`src/rtl/cpu_pkg.sv`:
```
// Shared definitions for the CP0 exception sequencer: FSM encoding and interface defaults.
package cpu_pkg;

  localparam int          CAUSE_W_DEF     = 2;
  localparam logic [31:0] VECTOR_ADDR_DEF = 32'h0000_0004;

  typedef enum logic [2:0] {
    ST_IDLE    = 3'd0,
    ST_REQ     = 3'd1,
    ST_SAVE    = 3'd2,
    ST_SERVICE = 3'd3,
    ST_RET     = 3'd4
  } state_t;

endpackage

```
`src/rtl/irq_prio_enc.sv`:
```
// Fixed-priority encoder: the lowest set request bit wins and its index is reported.
module irq_prio_enc #(
  parameter int NUM_IRQ = 4,
  parameter int CAUSE_W = 2
) (
  input  logic [NUM_IRQ-1:0] i_req,
  output logic               o_valid,
  output logic [CAUSE_W-1:0] o_idx
);

  // Scan from the top down so the lowest set index is the last assignment.
  always_comb begin
    o_valid = |i_req;
    o_idx   = '0;
    for (int i = NUM_IRQ - 1; i >= 0; i--) begin
      if (i_req[i]) o_idx = CAUSE_W'(i);
    end
  end

endmodule

```
`src/rtl/exc_sequencer.sv`:
```
// Exception entry/exit sequencer: edge-latched, masked, prioritised IRQs drive one-cycle
// CP0 EPC/Cause updates at an instruction boundary and fetch redirects on entry and ERET.
module exc_sequencer
  import cpu_pkg::*;
#(
  parameter int          NUM_IRQ     = 4,
  parameter int          CAUSE_W     = CAUSE_W_DEF,  // NUM_IRQ must not exceed 2**CAUSE_W
  parameter logic [31:0] VECTOR_ADDR = VECTOR_ADDR_DEF
) (
  input  logic               clk,
  input  logic               rst,
  input  logic [NUM_IRQ-1:0] irq,
  input  logic               int_en,
  input  logic               mask_we,
  input  logic [NUM_IRQ-1:0] mask_wdata,
  input  logic               inst_bound,
  input  logic [31:0]        pc_next,
  input  logic               eret,
  input  logic [31:0]        epc_i,
  output logic               int_req,
  output logic               EPCWrite,
  output logic               CauseWrite,
  output logic [CAUSE_W-1:0] IntCause,
  output logic [31:0]        pc_o,
  output logic               redirect,
  output logic [31:0]        redirect_pc,
  output logic               in_service,
  output state_t             o_dbg_state
);

  state_t               r_state;
  state_t               w_next;
  logic [NUM_IRQ-1:0]   r_pending;
  logic [NUM_IRQ-1:0]   r_mask;
  logic [NUM_IRQ-1:0]   r_irq_q;
  logic [CAUSE_W-1:0]   r_id;
  logic [31:0]          r_pc;

  logic [NUM_IRQ-1:0]   w_rise;
  logic [NUM_IRQ-1:0]   w_eligible;
  logic [NUM_IRQ-1:0]   w_clr;
  logic                 w_valid;
  logic [CAUSE_W-1:0]   w_id;
  logic                 w_take;

  assign w_rise      = irq & ~r_irq_q;
  assign w_eligible  = r_pending & r_mask;
  // A rise on the line being taken re-sets it, so the new request is not lost.
  assign w_clr       = w_take ? (NUM_IRQ'(1) << w_id) : '0;
  assign o_dbg_state = r_state;

  irq_prio_enc #(
    .NUM_IRQ (NUM_IRQ),
    .CAUSE_W (CAUSE_W)
  ) u_prio (
    .i_req   (w_eligible),
    .o_valid (w_valid),
    .o_idx   (w_id)
  );

  always_ff @(posedge clk) begin
    if (rst) begin
      r_state   <= ST_IDLE;
      r_pending <= '0;
      r_mask    <= '1;
      r_irq_q   <= '0;
      r_id      <= '0;
      r_pc      <= '0;
    end else begin
      r_state   <= w_next;
      r_irq_q   <= irq;
      r_pending <= (r_pending & ~w_clr) | w_rise;
      if (mask_we) r_mask <= mask_wdata;
      if (w_take) begin
        r_id <= w_id;
        r_pc <= pc_next;
      end
    end
  end

  always_comb begin
    w_next      = r_state;
    w_take      = 1'b0;
    int_req     = 1'b0;
    EPCWrite    = 1'b0;
    CauseWrite  = 1'b0;
    IntCause    = '0;
    pc_o        = '0;
    redirect    = 1'b0;
    redirect_pc = '0;
    in_service  = 1'b0;
    case (r_state)
      ST_IDLE: begin
        if (int_en && w_valid) w_next = ST_REQ;
      end
      ST_REQ: begin
        int_req = 1'b1;
        if (!int_en || !w_valid) begin
          w_next = ST_IDLE;
        end else if (inst_bound) begin
          w_take = 1'b1;
          w_next = ST_SAVE;
        end
      end
      ST_SAVE: begin
        EPCWrite    = 1'b1;
        CauseWrite  = 1'b1;
        IntCause    = r_id;
        pc_o        = r_pc;
        redirect    = 1'b1;
        redirect_pc = VECTOR_ADDR;
        w_next      = ST_SERVICE;
      end
      ST_SERVICE: begin
        in_service = 1'b1;
        if (eret) w_next = ST_RET;
      end
      ST_RET: begin
        redirect    = 1'b1;
        redirect_pc = epc_i;
        w_next      = ST_IDLE;
      end
      default: w_next = ST_IDLE;
    endcase
  end

endmodule
```
`config.mk`:
```
export PLATFORM = asap7
export DESIGN_NAME = exc_sequencer
export DESIGN_NICKNAME = d
export VERILOG_FILES = /design/src/rtl/cpu_pkg.sv /design/src/rtl/irq_prio_enc.sv /design/src/rtl/exc_sequencer.sv
export SDC_FILE = /design/constraint.sdc
export NUM_CORES = 1
export LEC_CHECK = 0
export CAP_MARGIN = 10
export CORE_UTILIZATION = 60
export CORNER = TC
export CTS_BUF_LIST = BUFx8_ASAP7_75t_R
export DETAILED_ROUTE_END_ITERATION = 16
export DONT_BUFFER_PORTS = 1
export GPL_ROUTABILITY_DRIVEN = 0
export PLACE_DENSITY = 0.86
export SYNTH_ARGS = -nofsm -noshare
export SYNTH_HDL_FRONTEND = slang
export SYNTH_HIERARCHICAL = 1
export SYNTH_MINIMUM_KEEP_SIZE = 0
export SYNTH_SLANG_ARGS = --single-unit
```
`constraint.sdc`:
```
# times in ps, capacitances in fF
create_clock -name clk -period 280 [get_ports clk]
set_input_delay 28 -clock clk [delete_from_list [all_inputs] [get_ports clk]]
set_output_delay 28 -clock clk [all_outputs]
set_load 3 [all_outputs]
```
`asap7_excerpts/config.mk`:
```
# Some lines of asap7/config.mk
# A value set with ?= is a default, which the design's own settings replace.
export DONT_USE_CELLS          = *x1p*_ASAP7* *xp*_ASAP7*
export DONT_USE_CELLS          += SDF* ICG*
export IO_PLACER_H             ?= M4
export IO_PLACER_V             ?= M5
export PLACE_DENSITY ?= 0.60
export MIN_ROUTING_LAYER       ?= M2
export MIN_CLK_ROUTING_LAYER   ?= M4
export MAX_ROUTING_LAYER       ?= M7
```
`asap7_excerpts/tech.lef`:
```
# Some lines of asap7/lef/asap7_tech_1x_201209.lef
LAYER M1
  TYPE ROUTING ;
  DIRECTION VERTICAL ;
  PITCH 0.036 ;
  WIDTH 0.018 ;
END M1
LAYER M2
  TYPE ROUTING ;
  DIRECTION HORIZONTAL ;
  WIDTH 0.018 ;
  PITCH 0.045 0.036 ;
END M2
LAYER M3
  TYPE ROUTING ;
  DIRECTION VERTICAL ;
  PITCH 0.036 ;
  WIDTH 0.018 ;
END M3
LAYER M4
  TYPE ROUTING ;
  DIRECTION HORIZONTAL ;
  PITCH 0.048 ;
  WIDTH 0.024 ;
END M4
LAYER M5
  TYPE ROUTING ;
  DIRECTION VERTICAL ;
  PITCH 0.048 ;
  WIDTH 0.024 ;
END M5
LAYER M6
  TYPE ROUTING ;
  DIRECTION HORIZONTAL ;
  PITCH 0.064 ;
  WIDTH 0.032 ;
END M6
LAYER M7
  TYPE ROUTING ;
  DIRECTION VERTICAL ;
  PITCH 0.064 ;
  WIDTH 0.032 ;
  TYPE ROUTING ;
  DIRECTION VERTICAL ;
END M7
# Some lines of asap7/lef/asap7sc7p5t_28_R_1x_220121a.lef
SITE asap7sc7p5t
  CLASS CORE ;
  SIZE 0.054 BY 0.270 ;
END asap7sc7p5t
```
`asap7_excerpts/setRC.tcl`:
```
# Some lines of asap7/setRC.tcl
# Resistance in kohm and capacitance in fF, per um of wire. Final timing uses extracted values instead.
set_layer_rc -layer M2 -resistance 4.62311E-02 -capacitance 1.84542E-01
set_layer_rc -layer M3 -resistance 3.63251E-02 -capacitance 1.53955E-01
set_layer_rc -layer M4 -resistance 2.03083E-02 -capacitance 1.89434E-01
set_layer_rc -layer M5 -resistance 1.93005E-02 -capacitance 1.71593E-01
set_layer_rc -layer M6 -resistance 1.18619E-02 -capacitance 1.76146E-01
set_layer_rc -layer M7 -resistance 1.25311E-02 -capacitance 1.47030E-01
set_wire_rc -signal -resistance 3.23151E-02 -capacitance 1.73323E-01
set_wire_rc -clock -resistance 5.13971E-02 -capacitance 1.44549E-01
```
`asap7_excerpts/cells.lib`:
```
/* Parts of the Liberty data used for synthesis and timing (excerpt, values as in the source). It
   holds, for a selection of cell families, the type with the most total area after synthesis of run
   1. It also covers part of the worst setup path after layout of run 1. Some of that path's arcs
   have their delay table, in full. Further tables are examples, with their first few index points
   only. All files have the units and conditions of the first. Other cells, attributes and tables
   are omitted. */
/* asap7/lib/NLDM/asap7sc7p5t_INVBUF_RVT_TT_nldm_220122.lib.gz */
library (asap7sc7p5t_INVBUF_RVT_TT_nldm_211120) {
  delay_model : table_lookup;
  capacitive_load_unit (1,ff);
  leakage_power_unit : "1pW";
  time_unit : "1ps";
  voltage_unit : "1V";
  input_threshold_pct_fall : 50;
  input_threshold_pct_rise : 50;
  nom_temperature : 25;
  nom_voltage : 0.7;
  output_threshold_pct_fall : 50;
  output_threshold_pct_rise : 50;
  slew_lower_threshold_pct_fall : 10;
  slew_lower_threshold_pct_rise : 10;
  slew_upper_threshold_pct_fall : 90;
  slew_upper_threshold_pct_rise : 90;
  operating_conditions (PVT_0P7V_25C) {
    process : 1;
    temperature : 25;
    voltage : 0.7;
  }
  lu_table_template (delay_template_7x7_x1) {
    variable_1 : input_net_transition;
    variable_2 : total_output_net_capacitance;
  }
  cell (BUFx3_ASAP7_75t_R) {
    area : 0.08748;
    pin (Y) {
      direction : output;
      function : "A";
      timing () {
        related_pin : "A";
        timing_sense : positive_unate;
        timing_type : combinational;
        cell_fall (delay_template_7x7_x1) {
          index_1 ("5, 10, 20, 40, 80, 160, 320");
          index_2 ("1.44, 2.88, 5.76, 11.52, 23.04, 46.08, 92.16");
          values ( \
            "16.6395, 18.8667, 22.6254, 29.2754, 41.9648, 67.0208, 116.975", \
            "18.3329, 20.5664, 24.3236, 30.9962, 43.6936, 68.7655, 118.733", \
            "22.0225, 24.2364, 27.9728, 34.4761, 47.1618, 72.2073, 122.171", \
            "28.2286, 30.5576, 34.4179, 41.1153, 53.6814, 78.6843, 128.637", \
            "36.802, 39.3076, 43.3931, 50.3196, 63.009, 88.0221, 137.98", \
            "48.5232, 51.374, 55.7983, 62.9923, 75.8811, 100.929, 150.946", \
            "64.3952, 67.6884, 72.6856, 80.5673, 93.6845, 118.575, 168.232" \
          );
        }
      }
    }
    pin (A) {
      direction : input;
      capacitance : 0.62959;
    }
  }
}
/* asap7/lib/NLDM/asap7sc7p5t_OA_RVT_TT_nldm_211120.lib.gz */
library (asap7sc7p5t_OA_RVT_TT_nldm_211120) {
  power_lut_template (power_template_7x7_x1) {
    variable_1 : input_transition_time;
    variable_2 : total_output_net_capacitance;
  }
  cell (OA211x2_ASAP7_75t_R) {
    area : 0.11664;
    leakage_power () {
      value : 158.446;
    }
    pin (Y) {
      direction : output;
      function : "(A1 * B * C) + (A2 * B * C)";
      internal_power () {
        related_pin : "C";
        when : "(!A1 * A2 * B)";
        rise_power (power_template_7x7_x1) {
          index_1 ("5, 10, 20");
          index_2 ("1.44, 2.88, 5.76");
          values ( \
            "0.182451, 0.188444, 0.196101", \
            "0.18054, 0.186668, 0.194851", \
            "0.179179, 0.184837, 0.192528" \
          );
        }
      }
    }
    pin (A1) {
      direction : input;
      capacitance : 0.488092;
    }
    pin (A2) {
      direction : input;
      capacitance : 0.516908;
    }
    pin (B) {
      direction : input;
      capacitance : 0.393812;
    }
    pin (C) {
      direction : input;
      capacitance : 0.404454;
    }
  }
}
/* asap7/lib/NLDM/asap7sc7p5t_SEQ_RVT_TT_nldm_220123.lib */
library (asap7sc7p5t_SEQ_RVT_TT_nldm_220123) {
  lu_table_template (delay_template_7x7) {
    variable_1 : input_net_transition;
    variable_2 : total_output_net_capacitance;
  }
  power_lut_template (passive_power_template_7x1) {
    variable_1 : input_transition_time;
  }
  cell (DFFHQNx1_ASAP7_75t_R) {
    area : 0.2916;
    leakage_power () {
      value : 229.737;
    }
    pin (QN) {
      direction : output;
      function : "IQN";
      timing () {
        related_pin : "CLK";
        timing_sense : non_unate;
        timing_type : rising_edge;
        cell_fall (delay_template_7x7) {
          index_1 ("5, 10, 20, 40, 80, 160, 320");
          index_2 ("0.72, 1.44, 2.88, 5.76, 11.52, 23.04, 46.08");
          values ( \
            "45.3965, 50.6291, 58.9449, 71.3712, 92.0028, 130.155, 205.035", \
            "47.1353, 52.3665, 60.6831, 73.1098, 93.7363, 131.906, 206.78", \
            "50.4067, 55.6394, 63.9543, 76.3841, 97.0178, 135.181, 210.049", \
            "56.0443, 61.2689, 69.5821, 82.014, 102.663, 140.816, 215.688", \
            "63.7522, 69.0054, 77.3232, 89.7627, 110.403, 148.556, 223.446", \
            "74.2208, 79.4393, 87.7537, 100.194, 120.85, 159.017, 233.905", \
            "88.24, 93.4425, 101.744, 114.199, 134.848, 173.039, 247.907" \
          );
        }
      }
    }
    pin (CLK) {
      direction : input;
      capacitance : 0.474736;
      internal_power () {
        when : "(!D * !QN)";
        fall_power (passive_power_template_7x1) {
          index_1 ("5, 10, 20");
          values ( \
            "0.573837, 0.570405, 0.564506" \
          );
        }
      }
    }
    pin (D) {
      direction : input;
      capacitance : 0.558822;
    }
    ff (IQN,IQNN) {
      clocked_on : "CLK";
      next_state : "!D";
    }
  }
}
/* asap7/lib/NLDM/asap7sc7p5t_SIMPLE_RVT_TT_nldm_211120.lib.gz */
library (asap7sc7p5t_SIMPLE_RVT_TT_nldm_211120) {
  lu_table_template (delay_template_7x7_x1) {
    variable_1 : input_net_transition;
    variable_2 : total_output_net_capacitance;
  }
  cell (NOR2x1_ASAP7_75t_R) {
    area : 0.08748;
    leakage_power () {
      value : 82.0628;
    }
    pin (Y) {
      direction : output;
      function : "(!A * !B)";
      timing () {
        related_pin : "B";
        timing_sense : negative_unate;
        timing_type : combinational;
        cell_fall (delay_template_7x7_x1) {
          index_1 ("5, 10, 20, 40, 80, 160, 320");
          index_2 ("0.72, 1.44, 2.88, 5.76, 11.52, 23.04, 46.08");
          values ( \
            "7.43746, 9.9339, 14.7059, 24.0768, 42.7838, 80.1094, 154.764", \
            "9.06089, 11.5417, 16.4448, 25.7787, 44.5342, 81.8424, 156.466", \
            "11.6821, 14.8341, 19.867, 29.299, 48.0189, 85.2409, 159.968", \
            "15.2783, 19.5744, 26.2043, 36.3938, 55.0684, 92.5107, 166.811", \
            "20.1884, 25.9605, 35.1044, 48.7026, 69.7167, 107.044, 181.205", \
            "26.9752, 34.8514, 47.2917, 66.0905, 94.0984, 135.964, 210.14", \
            "36.3657, 47.0843, 63.6853, 89.4632, 127.108, 184.665, 268.804" \
          );
        }
      }
    }
    pin (A) {
      direction : input;
      capacitance : 1.00136;
    }
    pin (B) {
      direction : input;
      capacitance : 1.01718;
    }
  }
}
```
## After elaboration in Yosys (flattened, before gate mapping)

Index checks and enable logic that the tools add are counted.

| operators by class | value |
|---|---|
| bitwise gates (word level) | 6 |
| multiplexer cells | 20 |
| equal/unequal tests | 7 |
| div/mod/pow operators | 0 |
| magnitude comparators | 0 |
| multiply operators | 0 |
| add/sub/neg operators | 0 |
| shift-type cells | 1 |
| reductions and logical operators | 8 |

Operators with widths:

| operator | number |
|---|---|
| $pmux 32 s2 | 1 |
| $mux 32 | 1 |
| $and 4x4->4 | 3 |
| $mux 3 | 4 |
| $pmux 3 s4 | 1 |
| $mux 2 | 5 |
| $not 4->4 | 2 |
| $mux 1 | 7 |
| $eq 3x2->1 const B | 2 |
| $mux 4 | 1 |
| $ne 2x2->1 const B | 2 |
| $or 4x4->4 | 1 |
| $reduce_or 4->1 | 1 |
| $shl 1x2->4 const A | 1 |
| $eq 3x1->1 const B | 1 |
| $eq 3x3->1 const B | 1 |
| $logic_not 3->1 | 1 |
| $ne 3x3->1 const B | 1 |
| $reduce_and 3->1 | 1 |
| $logic_not 1->1 | 2 |
| $reduce_or 2->1 | 1 |
| $logic_and 1x1->1 | 1 |
| $logic_or 1x1->1 | 1 |

| word-level totals | value |
|---|---|
| input port bits | 78 |
| memories | 0 |
| word-level logic and storage cells | 48 |
| bits in latches | 0 |
| output and inout port bits | 74 |
| register bits after elaboration | 49 |
| memory bits (writable) | 0 |
| bits in read-only memories | 0 |

## Logic depth before layout (Yosys ltp)

Gate-level depths: netlist of run 1.

| logic depth | value |
|---|---|
| word-level depth | 10 |
| gate-level depth with buffers | 8 |
| gate-level depth less buffers | 7 |

## Hierarchy

The synthesis of run 1 kept the hierarchy.

By module, submodules not included:

| module | area each (sq um) | times used | sequential area each (sq um) | cells an instance |
|---|---|---|---|---|
| exc_sequencer | 34.730 | 1 | 14.288 | 266 |
| irq_prio_enc | 0.554 | 1 | 0.000 | 6 |

## Least setup slack after synthesis of run 1

OpenSTA, ideal clock, no wires.

| timing | value |
|---|---|
| path type | register -> register |
| start point | reg r_mask[1] |
| end point | reg r_id[0] |
| arrival time | 247.4 ps |
| setup slack | 12.5 ps |
| buffers on the path | 3 |
| required time | 259.9 ps |
| setup time | 20.1 ps |
| cell stages (with the launch flop) | 9 |
| clock period less this slack | 267.5 ps |
| cell sequence | DFFHQNx1 -> NOR2x1 -> OR4x2 -> NAND2x1 -> OR4x1 -> BUFx6f -> BUFx12f -> BUFx12f -> OA211x2 |

| between the ends | value |
|---|---|
| word-level cells in the longest chain between the ends | 6 |
| elaborated cells on any way between the ends | 8 |
| those cells by class | 4 x mux; 1 x bitwise; 3 x reduce/logical |

Ends and longest elaborated chain:

| item | line | source |
|---|---|---|
| from (decl) | exc_sequencer.sv:34 | `logic [NUM_IRQ-1:0] r_mask;` |
| from (signal assigned) | exc_sequencer.sv:73 | `if (mask_we) r_mask <= mask_wdata;` |
| $and 4x4->4 | exc_sequencer.sv:47 | `assign w_eligible = r_pending & r_mask;` |
| named net w_eligible[1] | exc_sequencer.sv:40 | `logic [NUM_IRQ-1:0] w_eligible;` |
| $reduce_or 4->1 | irq_prio_enc.sv:13 | `o_valid = \|i_req;` |
| named net w_valid | exc_sequencer.sv:42 | `logic w_valid;` |
| $logic_not 1->1 | exc_sequencer.sv:98 | `if (!int_en \|\| !w_valid) begin` |
| $logic_or 1x1->1 | exc_sequencer.sv:98 |  |
| $mux 1 | exc_sequencer.sv:98 |  |
| $mux 1 | exc_sequencer.sv:92 | `case (r_state)` |
| to (signal assigned) | exc_sequencer.sv:75 | `r_id <= w_id;` |
| to (decl) | exc_sequencer.sv:36 | `logic [CAUSE_W-1:0] r_id;` |

The timed path passes the listed nets, and every way through them passes these cells.
A chain may end at the register's enable or synchronous reset.

## Worst setup path in the final report of run 1

| timing | value |
|---|---|
| start point | reg r_state[2], in the netlist o_dbg_state[2] |
| end point | out pc_o[16] |

| between the ends | value |
|---|---|
| word-level cells in the longest chain between the ends | 2 |

Ends and longest elaborated chain:

| item | line | source |
|---|---|---|
| from (decl) | exc_sequencer.sv:31 | `state_t r_state;` |
| from (signal assigned) | exc_sequencer.sv:70 | `r_state <= w_next;` |
| $eq 3x2->1 | exc_sequencer.sv:92 |  |
| $mux 32 | exc_sequencer.sv:92 |  |
| to (decl) | exc_sequencer.sv:24 | `output logic [31:0] pc_o,` |

No other way between the ends.

## Use of the excerpt's cells after synthesis of run 1

Instances and area:

| cell | number | area (sq um) |
|---|---|---|
| DFFHQNx1 | 49 | 14.288 |
| OA211x2 | 35 | 4.082 |
| NOR2x1 | 42 | 3.674 |
| BUFx3 | 3 | 0.262 |
| other types (23) | 143 | 12.976 |
| total | 272 | 35.284 |

## Worst setup path after layout of run 1, arc by arc

With extracted wires. A load is pins plus wire; the timer also models wire resistance, so a delay can differ from the table's value at that load.

| launch | value |
|---|---|
| path type | register -> output |
| launch clock arrival | 48.0 ps |

Arcs:

| cell | timing arc | edges | input wire delay (ps) | input slew (ps) | load capacitance (fF) | arc delay (ps) |
|---|---|---|---|---|---|---|
| DFFHQNx1 | CLK to QN | rise to fall | 0.0 | 17.1 | 2.81 | 62.4 |
| NAND2x1 | A to Y | fall to rise | 0.3 | 34.9 | 2.08 | 26.5 |
| OR2x6 | B to Y | rise to rise | 0.1 | 29.8 | 11.55 | 35.1 |
| BUFx6f | A to Y | rise to rise | 1.4 | 24.4 | 16.92 | 29.8 |
| NOR2x1 | B to Y | rise to fall | 3.2 | 32.9 | 0.73 | 14.0 |
| BUFx3 | A to Y | fall to fall | 0.1 | 15.5 | 3.20 | 22.9 |

| end of the path | value |
|---|---|
| arrival time | 244.3 ps |
| required time | 252.0 ps |
| setup slack | 7.7 ps |

==> results of run 1 <==
[repair_timing]
item,CTS,global route
setup endpoints to repair,61,57
hold buffers,39,3
setup buffers,2,2
endpoints found under the hold margin,41,3
gates resized for setup,3,6
[worst max-delay path, cell delays in order, from the launching register on]
cell and delay [ps]:
DFFHQNx1 62, NAND2x1 27, OR2x6 35, BUFx6f 30, NOR2x1 14, BUFx3 23
[cell families (layout without fill, tap and decap cells)]
group           after synthesis  after routing
simple gates                137            137
flops                        49             49
compound gates               50             50
buf+inv                      36            114
[path summary, 6_finish.rpt]
| check | start | slack (ps) | cells after the start | end |
|---|---|---|---|---|
| max reg2reg | r_pending[3] | 8 | 7 | r_pending[2] |
| min reg2reg | r_irq_q[2] | 54 | 1 | r_pending[2] |
| min | mask_wdata[1] | 5 | 2 | r_mask[1] |
| max | o_dbg_state[2] | 8 | 5 | pc_o[16] |
[power groups by stage]
stage                     clock network, mW  logic, mW  registers [mW]
after floorplan                           0      0.138           0.260
after global placement                    0      0.148           0.263
after detailed placement                  0      0.150           0.263
after CTS                             0.131      0.166           0.256
after global routing                  0.136      0.178           0.256
final                                 0.130      0.171           0.255
[per-stage QoR]
step	hold WS, ps	utilization [%]
after global routing	4.823	75.53
after detailed placement	24.67	67.27
after CTS	0.002678	74.57
after global placement	24.34	67.27
final	4.849	75.53
after floorplan	23.69	-
[sequential cells by signal (all words and copies together) (netlist names)]
register	flops
r_pending	4
r_id	2
r_irq_q	4
r_pc	32
r_mask	4
o_dbg_state	3
[cells in the final DEF (no fill, tap or decap), drive strengths merged]
master / instances
NOR2: 42
NAND2: 42
OAI21: 1
AO21: 5
BUF: 97
AO32: 4
INV: 17
AND3: 2
OR3: 5
AND2: 36
AOI22: 1
OR2: 6
AND4: 2
OR4: 2
AO221: 1
AOI21: 1
DFFHQN: 49
AOI211: 1
OA21: 1
OA211: 35
[layer usage]
layer / vias to the layer above / routed length, um / global-route usage [%]
M2: 1275 / 221 / 18.48
M5: 0 / 108 / 5.535
M3: 247 / 331 / 19.24
M1: 1045 / - / -
M6: 0 / 0 / 0
M4: 124 / 105 / 4.943
M7: - / 0 / 0
[cell usage after synthesis, drive strengths merged, types with 2 or more instances]
master / number / area share (%)
NAND2: 42 / 11
INV: 14 / 1.8
AO32: 4 / 1.3
OR4: 2 / 0.62
OR2: 6 / 1.5
AND4: 2 / 0.58
BUF: 22 / 6.9
OA211: 35 / 12
AND3: 2 / 0.50
AND2: 36 / 8.9
DFFHQN: 49 / 40
OR3: 5 / 1.2
AO21: 5 / 1.2
NOR2: 42 / 10
[layout make-up]
cell class	count	area [um2]
clock buffers	5	0.8748
clock inverters	3	0.1750
fillers	264	14.08
inverters	14	0.6415
multi-input cells	187	18.01
flip-flops and latches	49	14.30
well taps	56	1.633
repair buffers	92	7.844
==> flow_metrics.env, run 1 <==
export IMPL_cts_tree="built"
export IMPL_design_area_um2=43.48
export IMPL_num_antenna_cells=0
export IMPL_status="finished clean"
export IMPL_yosys_area_share_simple_pct=34.34
export IMPL_num_rows=28
export IMPL_yosysWarnings=33
export IMPL_critPathLaunchType="flip-flop"
export IMPL_die_w_um=9.668
export IMPL_fmax_ghz=3.673
export IMPL_drt_iter0_markers=56
export IMPL_crit_path_max_fanout=15
export IMPL_h_tree_depth=2
export IMPL_cts_buffer_depth=2
export IMPL_top_level_ports=152
export IMPL_fin_crit_sh_pct=97.23
export IMPL_synth_seq_cells=49
export IMPL_fin_cells=406
export IMPL_clock_latency_ps=49
export IMPL_p_int_mw=0.3779
export IMPL_period_minus_slack_ps=272.3
export IMPL_power_density_mw_per_mm2=12780
export IMPL_peakVddDrop_mv=3.831
export IMPL_crit_required_ps=252
export IMPL_cts_made_buffers=5
export IMPL_maxSlewHeadroom_pct=54.16
export IMPL_synthToLayoutAreaGrowth_pct=23.22
export IMPL_clk_pin_slew_ps=17
export IMPL_grt_max_degree=41
export IMPL_clock_sinks=49
export IMPL_grt_pass1_wl_mm=1.159
export IMPL_tightest_slew_ps=146.7
export IMPL_synthArstFlopShare_pct=0
export IMPL_synth_fa_ha_area_share_pct=0
export IMPL_setup_slack_ps=7.748
export IMPL_power_frac_seq_pct=45.9
export IMPL_p_sw_mw=0.1778
export IMPL_rsz0062_at_grt="no"
export IMPL_first_global_vias=2688
export IMPL_fin_worst_skew_ps=3.038
export IMPL_tns_ps=0
export IMPL_timing_final_max_slew_violations=0
export IMPL_cp_arrival_ps=244
export IMPL_syn_inst=272
export IMPL_wl_um=767
export IMPL_hold_violations=0
export IMPL_core_um2=57.56
export IMPL_nets=427
export IMPL_grt_usage_pct=9.805
export IMPL_synth_nets=350
export IMPL_drive_gt1_share_pct=51.71
export IMPL_path_class="flip-flop to primary output"
export IMPL_drt_vias_per_instance=6.628
export IMPL_drtAntennaViolNets=0
export IMPL_grt_overflow_total=0
export IMPL_p_sw_share_pct=31.99
export IMPL_finalSetupViolCount=0
export IMPL_min_path_type="input port to flip-flop"
export IMPL_totalPowerFinal_mw=0.5557
export IMPL_portBuffers=0
export IMPL_drcViolationCount=0
export IMPL_avgSynthCellArea_um2=0.1297
export IMPL_die_area_um2=93.47
export IMPL_power_leakage_nw=44.20
export IMPL_seq_area_frac_synth_pct=40.50
export IMPL_synth_ff_type="DFFHQNx1"
export IMPL_synth_compound_area_share_pct=16.40
export IMPL_pre_cts_ws_ps=2.036
export IMPL_die_h_um=9.668
export IMPL_synth_cell_types=27
export IMPL_place_detailed_hpwl_um=589.6
export IMPL_end_kind="primary output"
export IMPL_synth_xor_area_share_pct=0
export IMPL_clockPowerShare_pct=23.4
export IMPL_vias=2691
export IMPL_dp_cells=352
export IMPL_power_frac_comb_pct=30.7
export IMPL_dr_pass1_iters=4
export IMPL_placed_area_um2=38.72
export IMPL_cts_root_buf="BUFx8"
export IMPL_maxCapViolCount=0
export IMPL_routedWlPerCell_um=1.889
export IMPL_initial_core_util_pct=61.30
export IMPL_synth_comb_area_leader="simple AND/OR/NAND/NOR gates"
export IMPL_syn_area_um2=35.28
Power figures use the tool's default switching activity.
==> inputs of run 2 (changes only) <==
- CELL_PAD_IN_SITES_DETAIL_PLACEMENT: not set -> 0
- CELL_PAD_IN_SITES_GLOBAL_PLACEMENT: not set -> 1
- CORE_UTILIZATION: 60 -> 47
- PLACE_DENSITY: 0.86 -> 0.9
==> flow_metrics.env, run 2 (same netlist as run 1, synthesis figures left out) <==
export IMPL_timing_final_max_slew_violations=0
export IMPL_power_frac_comb_pct=31.8
export IMPL_drtAntennaViolNets=0
export IMPL_h_tree_depth=2
export IMPL_hold_violations=0
export IMPL_crit_path_top_delay_cell="DFFHQNx1"
export IMPL_die_area_um2=113.7
export IMPL_wl_um=794
export IMPL_design_area_um2=44.25
export IMPL_final_cell_mix="DFFHQNx1, BUFx3, NOR2x1, BUFx2, NAND2x1"
export IMPL_regMostFlops="r_pc"
export IMPL_fmax_ghz=3.606
export IMPL_grt_max_degree=43
export IMPL_fin_worst_skew_ps=2.926
export IMPL_cts_buffer_depth=2
export IMPL_pre_cts_ws_ps=-1.622
export IMPL_nets=430
export IMPL_largest_reg_flops=32
export IMPL_cts_tree="built"
export IMPL_maxSlewHeadroom_pct=79.08
export IMPL_power_density_mw_per_mm2=13100
export IMPL_maxCapViolCount=0
export IMPL_crit_required_ps=325
export IMPL_drt_iter0_markers=92
export IMPL_routedWlPerCell_um=1.913
export IMPL_min_path_type="input port to flip-flop"
export IMPL_crit_path_max_fanout=42
export IMPL_peakVddDrop_mv=2.895
export IMPL_grt_overflow_total=0
export IMPL_drive_gt1_share_pct=52.97
export IMPL_die_w_um=10.66
export IMPL_drt_vias_per_instance=6.528
export IMPL_p_int_mw=0.3987
export IMPL_clockPowerShare_pct=24.2
export IMPL_cts_root_buf="BUFx8"
export IMPL_tightest_slew_ps=66.94
export IMPL_p_sw_mw=0.1809
export IMPL_vias=2709
export IMPL_path_class="flip-flop to flip-flop"
export IMPL_initial_core_util_pct=49.10
export IMPL_grt_pass1_wl_mm=1.212
export IMPL_cpPeakStageDelay_ps=59
export IMPL_power_leakage_nw=45.32
export IMPL_critPathLaunchType="flip-flop"
export IMPL_first_global_vias=2691
export IMPL_die_h_um=10.66
export IMPL_synthToLayoutAreaGrowth_pct=25.41
export IMPL_crit_chain="NOR2x1 > OR4x2 > NAND2x1 > OR4x1 > BUFx10 > OR3x1 > AO32x1"
export IMPL_cp_arrival_ps=322
export IMPL_rsz0062_at_grt="yes"
export IMPL_crit_buf_inv=1
export IMPL_fin_crit_sh_pct=99.04
export IMPL_cts_made_buffers=5
export IMPL_placed_area_um2=38.81
export IMPL_clk_pin_slew_ps=18
export IMPL_p_sw_share_pct=31.21
export IMPL_crit_family="simple AND/OR/NAND/NOR gates"
export IMPL_num_rows=31
export IMPL_drcViolationCount=0
export IMPL_clock_sinks=49
export IMPL_finalSetupViolCount=0
export IMPL_grt_usage_pct=8.304
export IMPL_clock_latency_ps=49
export IMPL_top_level_ports=152
export IMPL_place_detailed_hpwl_um=586.8
export IMPL_core_um2=71.86
export IMPL_setup_slack_ps=2.690
export IMPL_end_kind="flip-flop"
export IMPL_portBuffers=0
export IMPL_period_minus_slack_ps=277.3
export IMPL_num_antenna_cells=0
export IMPL_dr_pass1_iters=4
export IMPL_power_frac_seq_pct=44.0
export IMPL_status="finished clean"
## run 2: cell count changes in the layout (fill, tap and decap cells not counted), sizes merged
| cell | delta |
|---|---|
| INV | -1 |
| BUF | +4 |
## run 2: path summary, 6_finish.rpt
path / endpoint / start / depth (start not counted) / slack (ps)
max: r_pending[0] / r_mask[2] / 7 / 3
min: r_mask[1] / mask_wdata[1] / 2 / 4
max reg2reg: r_pending[0] / r_mask[2] / 7 / 3
min reg2reg: r_pending[3] / r_irq_q[3] / 1 / 52
## run 2: power groups by stage
stage | Sequential [mW] | Clock, mW | Combinational [mW]
after global placement | 0.263 | 0 | 0.145
after detailed placement | 0.264 | 0 | 0.146
after floorplan | 0.260 | 0 | 0.138
final | 0.255 | 0.140 | 0.184
after CTS | 0.256 | 0.143 | 0.164
after global routing | 0.255 | 0.150 | 0.193
## run 2: layer usage
layer	track usage, %	wire [um]
M2	16.86	261
M3	15.05	336
M4	3.714	89
M5	5.589	106
M6	0	0
M7	0	0
## run 2: what timing repair did
item | 4_1_cts | 5_1_grt
hold buffers | 41 | 1
pin swaps | 0 | 2
endpoints found under the hold margin | 41 | 1
endpoints found under the setup margin | 67 | 91
gates resized for setup | 4 | 10
setup buffers | 3 | 5
## run 2: cell type report
class	count	area, um2
Clock buffer	6	1.050
Clock inverter	2	0.1166
Multi-Input combinational cell	187	17.98
Timing Repair Buffer	95	8.340
Inverter	14	0.6415
Fill cell	366	27.61
Sequential cell	49	14.32
Tap cell	62	1.808
## run 2: through the flow
| stage | utilization, % | power, mW | setup TNS (ps) | hold slack [ps] | instances |
|---|---|---|---|---|---|
| CTS | 60.28 | 0.5629 | 0 | 0.3918 | 409 |
| finish | 61.57 | 0.5797 | 0 | 3.815 | 415 |
| global route | 61.57 | 0.5982 | -6.709 | 2.146 | 415 |
| detailed placement | 54.01 | 0.4101 | -1.622 | 25.31 | 357 |
| floorplan | - | 0.3970 | 0 | 23.69 | 272 |
| global placement | 54.01 | 0.4085 | 0 | 24.47 | 357 |
==> inputs of run 3 (changes only) <==
==> constraint.sdc (replaced) <==
# times in ps, capacitances in fF
create_clock -name clk -period 280 [get_ports clk]
set_input_delay 14 -clock clk [delete_from_list [all_inputs] [get_ports clk]]
set_output_delay 14 -clock clk [all_outputs]
set_load 3 [all_outputs]
==> flow_metrics.env, run 3 (same netlist as run 1, synthesis figures left out) <==
export IMPL_status="finished clean"
export IMPL_drive_gt1_share_pct=58.15
export IMPL_r2r_start="r_pending[0]"
export IMPL_worstSetupStartpoint="r_pending[0]"
export IMPL_portBuffers=0
export IMPL_reg2reg_depth=8
export IMPL_cts_root_buf="BUFx8"
export IMPL_ff2ff_setup_slack_ps=4
export IMPL_p_int_mw=0.3987
export IMPL_crit_required_ps=317
export IMPL_cts_buffer_depth=2
export IMPL_drtAntennaViolNets=0
export IMPL_maxCapViolCount=0
export IMPL_min_path_type="input port to flip-flop"
export IMPL_path_class="flip-flop to flip-flop"
export IMPL_num_rows=31
export IMPL_p_sw_mw=0.1864
export IMPL_peakVddDrop_mv=3.083
export IMPL_drt_iter0_markers=57
export IMPL_end_kind="flip-flop"
export IMPL_nets=476
export IMPL_grt_usage_pct=8.780
export IMPL_grt_max_degree=47
export IMPL_final_cell_mix="BUFx2, BUFx3, DFFHQNx1"
export IMPL_rr_endpoint="r_pc[8]"
export IMPL_fill_cells=328
export IMPL_totalPowerFinal_mw=0.5852
export IMPL_pre_cts_ws_ps=-6.079
export IMPL_h_tree_depth=2
export IMPL_vias=2985
export IMPL_tightest_slew_ps=64.63
export IMPL_design_area_um2=47.47
export IMPL_grt_pass1_wl_mm=1.283
export IMPL_clockPowerShare_pct=25.0
export IMPL_hold_violations=0
export IMPL_core_um2=71.86
export IMPL_cts_tree="built"
export IMPL_final_common_cell="BUFx2"
export IMPL_place_detailed_hpwl_um=592.4
export IMPL_cp_arrival_ps=314
export IMPL_regMostFlops="r_pc"
export IMPL_critPathLaunchType="flip-flop"
export IMPL_num_antenna_cells=0
export IMPL_die_h_um=10.66
export IMPL_clock_latency_ps=50
export IMPL_routedWlPerCell_um=1.881
export IMPL_die_area_um2=113.7
export IMPL_grt_overflow_total=0
export IMPL_period_minus_slack_ps=276.2
export IMPL_placed_area_um2=38.96
export IMPL_dr_pass1_iters=2
export IMPL_timing_final_max_slew_violations=0
export IMPL_fin_worst_skew_ps=3.593
export IMPL_largest_reg_flops=32
export IMPL_final_core_util_pct=66.06
export IMPL_clock_sinks=49
export IMPL_finalSetupViolCount=0
export IMPL_fmax_ghz=3.620
export IMPL_drcViolationCount=0
export IMPL_crit_path_max_fanout=13
export IMPL_first_global_vias=2925
export IMPL_clk_pin_slew_ps=20
export IMPL_initial_core_util_pct=49.10
export IMPL_power_frac_comb_pct=31.9
export IMPL_power_density_mw_per_mm2=12330
export IMPL_rsz0062_at_grt="yes"
export IMPL_die_w_um=10.66
export IMPL_maxSlewHeadroom_pct=79.80
export IMPL_p_sw_share_pct=31.86
export IMPL_cts_made_buffers=5
export IMPL_power_leakage_nw=48.61
export IMPL_wl_um=867
export IMPL_drt_vias_per_instance=6.475
export IMPL_synthToLayoutAreaGrowth_pct=34.54
export IMPL_power_frac_seq_pct=43.1
export IMPL_setup_slack_ps=3.756
export IMPL_crit_end="r_pc[8]"
export IMPL_fin_crit_sh_pct=98.66
export IMPL_top_level_ports=152
## run 3: area by class of cell
cell class | instances | area, um2 | area share (%)
clock inverters | 2 | 0.1604 | 0.3378
inverters | 14 | 0.6415 | 1.351
multi-input cells | 187 | 17.92 | 37.75
repair buffers | 141 | 11.59 | 24.42
clock buffers | 6 | 1.050 | 2.211
flip-flops and latches | 49 | 14.30 | 30.13
well taps | 62 | 1.808 | 3.808
## run 3: per-stage QoR
stage,setup TNS (ps),hold WS [ps],std cells
global route,-5.351,1.188,461
detailed placement,-20.06,10.36,360
finish,0,1.554,461
global placement,-0.08224,10.39,360
floorplan,0,9.693,272
CTS,-1.896,1.794,452
## run 3: worst min path at each step
| stage | from | slack, ps | endpoint | cells past startpoint |
|---|---|---|---|---|
| after CTS | irq[0] | 2 | r_irq_q[0] | 3 |
| after global placement | rst | 10 | o_dbg_state[0] | 1 |
| after global routing | irq[0] | 1 | r_irq_q[0] | 3 |
| final | irq[0] | 2 | r_irq_q[0] | 3 |
| after floorplan | rst | 10 | o_dbg_state[0] | 1 |
| after detailed placement | rst | 10 | o_dbg_state[0] | 1 |
## run 3: power by group through the flow
stage | clock [mW] | combinational, mW | sequential, mW
after floorplan | 0 | 0.138 | 0.260
after global placement | 0 | 0.148 | 0.261
after detailed placement | 0 | 0.150 | 0.262
after CTS | 0.148 | 0.173 | 0.254
after global routing | 0.154 | 0.195 | 0.253
final | 0.146 | 0.187 | 0.252
## run 3: worst max-delay path: stages (launching register included)
cell      delay [ps]
DFFHQNx1          58
NOR2x1            17
OR4x2             22
NAND2x1           10
OR4x2             60
BUFx10            35
NAND2x1           13
OA211x2           27
BUFx2             17
## run 3: what timing repair did
action	CTS	global route
endpoints found under the hold margin	46	0
gates resized for setup	5	8
pin swaps	0	3
gates cloned	0	2
setup buffers	0	7
hold buffers	84	0
setup endpoints to repair	36	79
## run 3: layer usage
layer | global-route usage [%] | share of wire, % | wire [um] | vias up
M1 | - | - | - | 1143
M3 | 17.33 | 44 | 378 | 261
M4 | 3.462 | 11 | 99 | 116
M6 | 0 | 0 | 0 | 0
M2 | 17.48 | 33 | 286 | 1465
M5 | 4.876 | 12 | 103 | 0
M7 | 0 | 0 | 0 | -
